`config.mk`:
```
export PLATFORM = ihp-sg13g2
export DESIGN_NAME = fetch_unit
export DESIGN_NICKNAME = d
export VERILOG_FILES = /design/src/rtl/fetch_unit.sv
export SDC_FILE = /design/constraint.sdc
export NUM_CORES = 1
export LEC_CHECK = 0
export BUFFER_PORTS_ARGS = -buffer_cell sg13g2_buf_2
export CAP_MARGIN = 0
export CORE_MARGIN = 20
export CORE_UTILIZATION = 56
export DETAILED_ROUTE_END_ITERATION = 7
export PLACE_DENSITY = 0.83
export SLEW_MARGIN = 5
export SYNTH_ARGS = -nofsm -noshare
export SYNTH_HDL_FRONTEND = slang
export SYNTH_SLANG_ARGS = --single-unit
```
`constraint.sdc`:
```
create_clock -name clk -period 1.5 [get_ports clk]
set_input_delay 0.225 -clock clk [delete_from_list [all_inputs] [get_ports clk]]
set_output_delay 0.225 -clock clk [all_outputs]
set_load 0.005 [all_outputs]
```
`src/rtl/fetch_unit.sv`:
```
`default_nettype none
// ============================================================================
// Module   : fetch_unit
// Brief    : Instruction/operand byte fetcher. Reads opcodes and operand
//            bytes over a simple req/ack memory bus, folds the 0xCB prefix
//            into a single 16-bit-opcode presentation, maintains the PC and
//            handles redirects that arrive while a bus read is in flight.
// Revision : 1.0 - initial release
// ============================================================================
module fetch_unit (
    input  wire logic        clk,
    input  wire logic        rst_n,

    // memory bus
    output logic [15:0]      mem_addr,
    output logic             mem_rd,
    input  wire logic        mem_ack,
    input  wire logic [7:0]  mem_rdata,

    // control
    input  wire logic        fetch_req,
    input  wire logic        imm_req,
    input  wire logic        pc_load,
    input  wire logic [15:0] pc_load_val,
    input  wire logic        halt,

    // decode side
    output logic [7:0]       o_instr,
    output logic             o_is_instr16,
    output logic             o_instr_valid,
    input  wire logic        i_instr_ready,
    output logic [7:0]       o_imm,
    output logic             o_imm_valid,
    output logic [15:0]      o_pc
);

    localparam logic [7:0] c_cb_prefix = 8'hCB;

    typedef enum logic [2:0] {
        S_IDLE   = 3'd0,
        S_OP_RD  = 3'd1,
        S_CB_RD  = 3'd2,
        S_IMM_RD = 3'd3,
        S_HOLD   = 3'd4
    } state_t;

    state_t      r_state;
    state_t      w_state_nxt;

    logic [15:0] r_pc;
    logic [15:0] r_mem_addr;
    logic        r_mem_rd;
    logic [7:0]  r_instr;
    logic        r_is_instr16;
    logic        r_instr_valid;
    logic [7:0]  r_imm;
    logic        r_imm_valid;
    logic        r_pend_valid;
    logic [15:0] r_pend_val;

    logic [15:0] w_pc_nxt;
    logic [15:0] w_mem_addr_nxt;
    logic        w_mem_rd_nxt;
    logic [7:0]  w_instr_nxt;
    logic        w_is_instr16_nxt;
    logic        w_instr_valid_nxt;
    logic [7:0]  w_imm_nxt;
    logic        w_imm_valid_nxt;
    logic        w_pend_valid_nxt;
    logic [15:0] w_pend_val_nxt;

    logic [15:0] w_pc_inc;
    logic        w_redirect;
    logic [15:0] w_redirect_target;
    logic        w_handshake;

    // PC increment wraps 0xFFFF -> 0x0000 through natural 16-bit overflow.
    assign w_pc_inc = r_pc + 16'd1;

    // A redirect seen during a read is either already pending or arriving on
    // the ack edge itself; the newest value always wins.
    assign w_redirect        = r_pend_valid | pc_load;
    assign w_redirect_target = pc_load ? pc_load_val : r_pend_val;

    assign w_handshake = r_instr_valid & i_instr_ready;

    // State register.
    always_ff @(posedge clk or negedge rst_n) begin
        if (!rst_n) begin
            r_state <= S_IDLE;
        end else begin
            r_state <= w_state_nxt;
        end
    end

    // Next-state and next-value decode for every registered output.
    always_comb begin
        w_state_nxt       = r_state;
        w_pc_nxt          = r_pc;
        w_mem_addr_nxt    = r_mem_addr;
        w_mem_rd_nxt      = r_mem_rd;
        w_instr_nxt       = r_instr;
        w_is_instr16_nxt  = r_is_instr16;
        w_instr_valid_nxt = r_instr_valid;
        w_imm_nxt         = r_imm;
        w_imm_valid_nxt   = 1'b0;
        w_pend_valid_nxt  = r_pend_valid;
        w_pend_val_nxt    = r_pend_val;

        case (r_state)
            S_IDLE: begin
                // A stale mem_ack is simply not looked at here.
                if (pc_load) begin
                    w_pc_nxt          = pc_load_val;
                    w_instr_valid_nxt = 1'b0;
                end else if (!halt && fetch_req) begin
                    w_mem_addr_nxt = r_pc;
                    w_mem_rd_nxt   = 1'b1;
                    w_state_nxt    = S_OP_RD;
                end else if (!halt && imm_req) begin
                    w_mem_addr_nxt = r_pc;
                    w_mem_rd_nxt   = 1'b1;
                    w_state_nxt    = S_IMM_RD;
                end
            end

            S_OP_RD, S_CB_RD, S_IMM_RD: begin
                if (mem_ack) begin
                    if (w_redirect) begin
                        // Bus read finished but the data is stale: drop it.
                        w_pc_nxt         = w_redirect_target;
                        w_pend_valid_nxt = 1'b0;
                        w_mem_rd_nxt     = 1'b0;
                        w_state_nxt      = S_IDLE;
                    end else if (r_state == S_OP_RD && mem_rdata == c_cb_prefix) begin
                        // Prefix byte is swallowed; chain straight into the suffix read.
                        w_pc_nxt       = w_pc_inc;
                        w_mem_addr_nxt = w_pc_inc;
                        w_mem_rd_nxt   = 1'b1;
                        w_state_nxt    = S_CB_RD;
                    end else if (r_state == S_IMM_RD) begin
                        w_pc_nxt        = w_pc_inc;
                        w_imm_nxt       = mem_rdata;
                        w_imm_valid_nxt = 1'b1;
                        w_mem_rd_nxt    = 1'b0;
                        w_state_nxt     = S_IDLE;
                    end else begin
                        w_pc_nxt          = w_pc_inc;
                        w_instr_nxt       = mem_rdata;
                        w_is_instr16_nxt  = (r_state == S_CB_RD);
                        w_instr_valid_nxt = 1'b1;
                        w_mem_rd_nxt      = 1'b0;
                        w_state_nxt       = S_HOLD;
                    end
                end else if (pc_load) begin
                    w_pend_valid_nxt = 1'b1;
                    w_pend_val_nxt   = pc_load_val;
                end
            end

            S_HOLD: begin
                // Redirect owns the PC; the presented opcode is retired either way.
                if (pc_load) begin
                    w_pc_nxt          = pc_load_val;
                    w_instr_valid_nxt = 1'b0;
                    w_state_nxt       = S_IDLE;
                end else if (w_handshake) begin
                    w_instr_valid_nxt = 1'b0;
                    w_state_nxt       = S_IDLE;
                end
            end

            default: begin
                w_mem_rd_nxt      = 1'b0;
                w_instr_valid_nxt = 1'b0;
                w_pend_valid_nxt  = 1'b0;
                w_state_nxt       = S_IDLE;
            end
        endcase
    end

    // Datapath and output registers.
    always_ff @(posedge clk or negedge rst_n) begin
        if (!rst_n) begin
            r_pc          <= 16'h0000;
            r_mem_addr    <= 16'h0000;
            r_mem_rd      <= 1'b0;
            r_instr       <= 8'h00;
            r_is_instr16  <= 1'b0;
            r_instr_valid <= 1'b0;
            r_imm         <= 8'h00;
            r_imm_valid   <= 1'b0;
            r_pend_valid  <= 1'b0;
            r_pend_val    <= 16'h0000;
        end else begin
            r_pc          <= w_pc_nxt;
            r_mem_addr    <= w_mem_addr_nxt;
            r_mem_rd      <= w_mem_rd_nxt;
            r_instr       <= w_instr_nxt;
            r_is_instr16  <= w_is_instr16_nxt;
            r_instr_valid <= w_instr_valid_nxt;
            r_imm         <= w_imm_nxt;
            r_imm_valid   <= w_imm_valid_nxt;
            r_pend_valid  <= w_pend_valid_nxt;
            r_pend_val    <= w_pend_val_nxt;
        end
    end

    assign mem_addr      = r_mem_addr;
    assign mem_rd        = r_mem_rd;
    assign o_instr       = r_instr;
    assign o_is_instr16  = r_is_instr16;
    assign o_instr_valid = r_instr_valid;
    assign o_imm         = r_imm;
    assign o_imm_valid   = r_imm_valid;
    assign o_pc          = r_pc;

endmodule
`default_nettype wire

```
After elaboration in Yosys (flattened, before gate mapping)
Index checks and enable logic that the tools add are counted.
{"block": "word_totals", "ff_bits": 72, "in_bits": 32}
{"block": "op_classes", "n_mux": 46, "add_sub_neg": 1, "n_reduce_logical": 18, "bitwise_logic": 8, "eq_ne": 17}
{"op": "16-bit 2-to-1 mux", "count": 10}
{"op": "16-bit case mux with 2 select lines", "count": 2}
{"op": "3-bit 2-to-1 mux", "count": 9}
{"op": "1-bit 2-to-1 mux", "count": 21}
{"op": "16-bit by 1-bit adder with 16-bit output (second input constant)", "count": 1}
{"op": "2-bit != test (second input constant)", "count": 7}
{"op": "3-bit != test (second input constant)", "count": 4}
{"op": "6-bit AND reduction", "count": 2}
{"op": "5-bit AND reduction", "count": 2}
{"op": "3-bit case mux with 3 select lines", "count": 1}
{"op": "8-bit == test (second input constant)", "count": 1}
{"op": "4-bit AND reduction", "count": 2}
{"op": "3-bit by 2-bit == test with 1-bit output (second input constant)", "count": 2}
{"op": "1-bit NOT", "count": 6}
{"op": "1-bit case mux with 3 select lines", "count": 2}
{"op": "3-bit AND reduction", "count": 2}
{"op": "2-bit nonzero test", "count": 2}
{"op": "3-bit by 1-bit == test with 1-bit output (second input constant)", "count": 1}
{"op": "3-bit == test (second input constant)", "count": 1}
{"op": "1-bit logical AND", "count": 3}
{"op": "3-bit logical NOT", "count": 1}
{"op": "3-bit OR reduction", "count": 1}
{"op": "2-bit by 1-bit != test with 1-bit output (second input constant)", "count": 1}
{"op": "1-bit case mux with 2 select lines", "count": 1}
{"op": "other kinds (5)", "count": 5}

Logic depth before layout (Yosys ltp)
{"block": "logic_depth", "word_depth": 6, "depth_mapped": 9}

Worst setup path before layout
Ideal clock, no wire load.
{"block": "synth_path", "kind": "register -> register", "startpoint": "register r_state[0]", "endpoint": "register r_pend_val[10]", "setup_ns": 0.122, "required_ns": 1.378, "arrival_time_ns": 1.215, "setup_slack_ns": 0.163, "path_stages_with_launch": 10, "cell_sequence": "dfrbpq_1 -> buf_16 -> or2_2 -> buf_2 -> nand2b_1 -> buf_1 -> nor3_1 -> buf_1 -> buf_2 -> mux2_1"}
{"block": "synth_between", "elab_chain_cells": 3}
{"item": "start, declared", "line": "47", "source": "state_t r_state;"}
{"item": "start signal, assigned", "line": "92", "source": "r_state <= w_state_nxt;"}
{"item": "3-bit by 1-bit == test with 1-bit output or 3-bit by 2-bit == test with 1-bit output (tied branches)", "line": "110", "source": "case (r_state)"}
{"item": "3-bit OR reduction (*)", "line": "110"}
{"item": "2-bit AND reduction (no source line) (*)"}
{"item": "end signal, assigned", "line": "205", "source": "r_pend_val <= w_pend_val_nxt;"}
{"item": "end, declared", "line": "59", "source": "logic [15:0] r_pend_val;"}
Every way passes the cells marked *; elsewhere a longest branch is shown, timed or not.
A chain may end at the register's enable or synchronous reset.

Worst setup path in the final report
{"block": "layout_path", "startpoint": "register r_state[0]", "endpoint": "register r_mem_addr[4] (netlist: mem_addr[4])"}
{"block": "layout_between", "elab_chain_cells": 4}
{"item": "3-bit by 1-bit == test with 1-bit output or 3-bit by 2-bit == test with 1-bit output (tied branches)", "line": "110, 135"}
{"item": "3-bit OR reduction or 1-bit logical AND (tied branches)", "line": "110, 135"}
{"item": "2-bit != test (no source line) or 2-bit nonzero test (tied branches)"}
{"item": "6-bit AND reduction (no source line)"}
{"item": "end signal, assigned", "line": "197", "source": "r_mem_addr <= w_mem_addr_nxt;"}
{"item": "end, declared", "line": "51", "source": "logic [15:0] r_mem_addr;"}
Parallel ways exist; a longest one is shown, timed or not.

==> impl_results.md <==
* Die width at 154 um
* TritonRoute pass-1 iters at 4
* Power Dens Cells at 971 mW/mm2
* TritonCTS Sinks at 72
* VDD IR max at 9.00 mV
* Vias in the first global route at 3,749
* Worst-margin pin slew at 0.327 ns
* Startpoint Class: register
* Fin worst setup slack at 0.0949 ns
* GRT Util Overall at 9.04%
* Area Growth Syn to Fin at 17.7%
* N_taps at 0
* CTS tree: done
* Die area at 0.0238 mm2
* Synth Flop Type: dfrbpq_1
* Placer congestion estimate at 0.522
* Share of cells above drive strength 1 at 21.2%
* Outcome: finished, violations left
* Hold Path Stages at 2
* Clock latency on the worst-skew pair at 0.33 ns
* Hold Vio Cnt, Final at 0
* Min-delay src: pc_load_val[0]
* WS Path Type: register to register
* Final Setup Violations at 0
* Pins Over Slew Limit at 0
* Clock skew at 0.00385 ns
* Metal3 Wirelength at 6.84 mm
* RSZ-0062 raised after global routing: no
* First-pass GRT wire length at 24.5 mm
* Max Cap Viol at 0
* Xor/xnor share of the synthesized area at 0.198%
* R2r setup slk at 0.09 ns
* Largest net degree at the start of global routing at 17
* Complex-gate fraction of the synthesized area at 14.8%
* Hold Path Sink: r_pend_val[0]$_DFFE_PN0P_
* Hold Path Class: input port to register
* Final period utilization at 93.7%
* Count leader, synth: dfrbpq_1
* Arrival time worst endpoint at 1.59 ns
* Vias per cell at 6.59
* Peak fanout along the critical path at 8
* Initial antenna violation count at 0
* Clock-pin transition on the worst setup and hold timing paths at 0.03 ns
* Postcts setup bufs at 0
* Largest family of logic cells by synthesized area: simple AND/OR/NAND/NOR gates
* Portion of netlist area occupied by mux cells at 8.66%
* Startpoint of the lowest-slack register-to-register path: r_state[0]$_DFFE_PN0P_
* R2R Path End: mem_addr[4]$_DFFE_PN0P_
* Metal4 WL post-DR at 455 um
* Starting density of the core at 58.5%
* Post-synth top area share at 48.1%
* FMAX at 712 MHz
* Worst Setup End Kind: register
* WP data required at 1.69 ns
* Mapped Cells at 425
* Worst slack, placed at 0.0396 ns
* Sequential Area at 0.00353 mm2
* Final min period at 1.41 ns
* YS warnings at 1
* Unique masters post-synth at 33
* # diodes at 0
* Root Driver: buf_4
* Clock Path Buffers at 2
* Failing checks: max-fanout violations
* Total Neg Setup Slack at 0 ns
* Synth top cells by count: 72 x dfrbpq_1, 44 x nor2_1, 44 x o21ai_1
* WL final at 15.7 mm
* Area of the multi-input gates at 0.00322 mm2
* Pins over their fanout limit at 1
* H-tree Lvls at 4
* Height of the chip at 154 um
* Syn Nets at 457
* Initial DRC Count at 352
* WL/cell at 27.5 um
* Post-synth top area cell: dfrbpq_1
* Core Rows at 29
* Lkg Pwr at 298 nW
* Slew headroom at 87.0%
* Simple-gate area share of the yosys netlist at 20.3%
* Reg2Reg Depth at 6
* Synth top area cells: dfrbpq_1 48%, mux2_1 8.7%, o21ai_1 5.4%, a221oi_1 5.0%, nor2_1 4.4%
* Num CTS Buffers at 17
* Fill count at 596
* Final nets at 597
* Final HPWL DP at 12.7 mm
* Port Buf Inserts at 83
* Routed Metal2 length at 8.39 mm
* # hold bufs at CTS at 0
* Synth Register Bits at 72
* DRC errors left at 0
* Gr ovfl total at 0
* Mean Syn Cell Area at 17.2 um2
* I/O pin count at 84
* Synthesized area at 0.00733 mm2
* Via count at 3,762
* Seq/Total Area, Yosys at 48.1%
* Antenna Nets Post-Route at 0
* Final Power at 8.38 mW
* Std-Cell Core Area at 0.0125 mm2
[metrics by stage]
step	area [um2]	utilization [%]	hold slack (ns)	instances
6_report	8630	68.9	0.0912	571
5_1_grt	8630	68.9	0.0629	571
4_1_cts	8630	68.9	0.0798	571
3_5_place_dp	8190	65.4	0.284	546
3_3_place_gp	8190	65.4	0.286	546
2_1_floorplan	7330	-	0.271	425
[cell usage in the layout, fill, tap and decap left out, types with 16 or more instances in the layout]
| cell type | Yosys | final |
|---|---|---|
| inv_1 | 20 | 28 |
| o21ai_1 | 44 | 44 |
| nand2_1 | 22 | 22 |
| mux2_1 | 35 | 35 |
| dfrbpq_1 | 72 | 71 |
| a21oi_1 | 19 | 19 |
| buf_8 | 5 | 16 |
| buf_2 | 10 | 90 |
| a221oi_1 | 25 | 25 |
| nor2_1 | 44 | 44 |
| buf_1 | 16 | 69 |
[final cells by class]
type / instances / area share, %
multi-input cells: 294 / 37.4
clock inverters: 8 / 0.505
inverters: 20 / 1.26
repair buffers: 160 / 15.4
flip-flops and latches: 72 / 40.9
clock buffers: 17 / 4.54
[worst max path at each step]
stage	start	to	slack, ns	cells after the start
after detailed placement	mem_rdata[7]	mem_addr[4]$_DFFE_PN0P_	0.04	7
after CTS	r_state[0]$_DFFE_PN0P_	mem_addr[4]$_DFFE_PN0P_	0.05	6
final	r_state[0]$_DFFE_PN0P_	mem_addr[4]$_DFFE_PN0P_	0.09	6
after global placement	r_state[0]$_DFFE_PN0P_	r_pend_val[8]$_DFFE_PN0P_	0.14	7
after global routing	r_state[1]$_DFFE_PN0P_	o_pc[15]$_DFFE_PN0P_	0.001	7
after floorplan	r_state[0]$_DFFE_PN0P_	r_pend_val[10]$_DFFE_PN0P_	0.16	9
[per-layer routing]
layer / GRT usage (%) / up-vias / share of wire (%)
Metal3: 13.9 / 100 / 44
Metal1: - / 1877 / -
Metal4: 0 / 0 / 2.9
Metal2: 23.4 / 1785 / 53
Metal5: 0 / - / 0
[critical path, stage by stage (launching register included)]
cell	delay [ns]
dfrbpq_2	0.23
nand4_1	0.20
or4_1	0.26
o21ai_1	0.16
nand2_2	0.12
buf_2	0.13
a221oi_1	0.15
[registers in the layout, summed over array words and instances (netlist names)]
signal and flops:
o_instr_valid 1, mem_addr 16, o_imm 8, mem_rd 1, r_state 3, o_pc 16, o_imm_valid 1, r_pend_valid 1
o_instr 8, o_is_instr16 1, r_pend_val 16
[kinds of logic after synthesis]
family | after synthesis
AOI/OAI and AO/OA | 100
DFF | 72
buffers and inverters | 59
xor gates and xnor gates | 1
muxes | 35
and+or+nand+nor | 158
[repair_timing]
action	4_1_cts	5_1_grt
endpoints found under the hold margin	0	0
endpoints found under the setup margin	0	13
resized for setup	0	1
[report_power, final]
group          switching, mW  internal (mW)  total [mW]
clock                  0.517          0.819        1.34
combinational           1.47           1.30        2.77
sequential             0.432           3.84        4.27
total                   2.42           5.96        8.38
No activity file was read; power rests on OpenSTA's default activity.
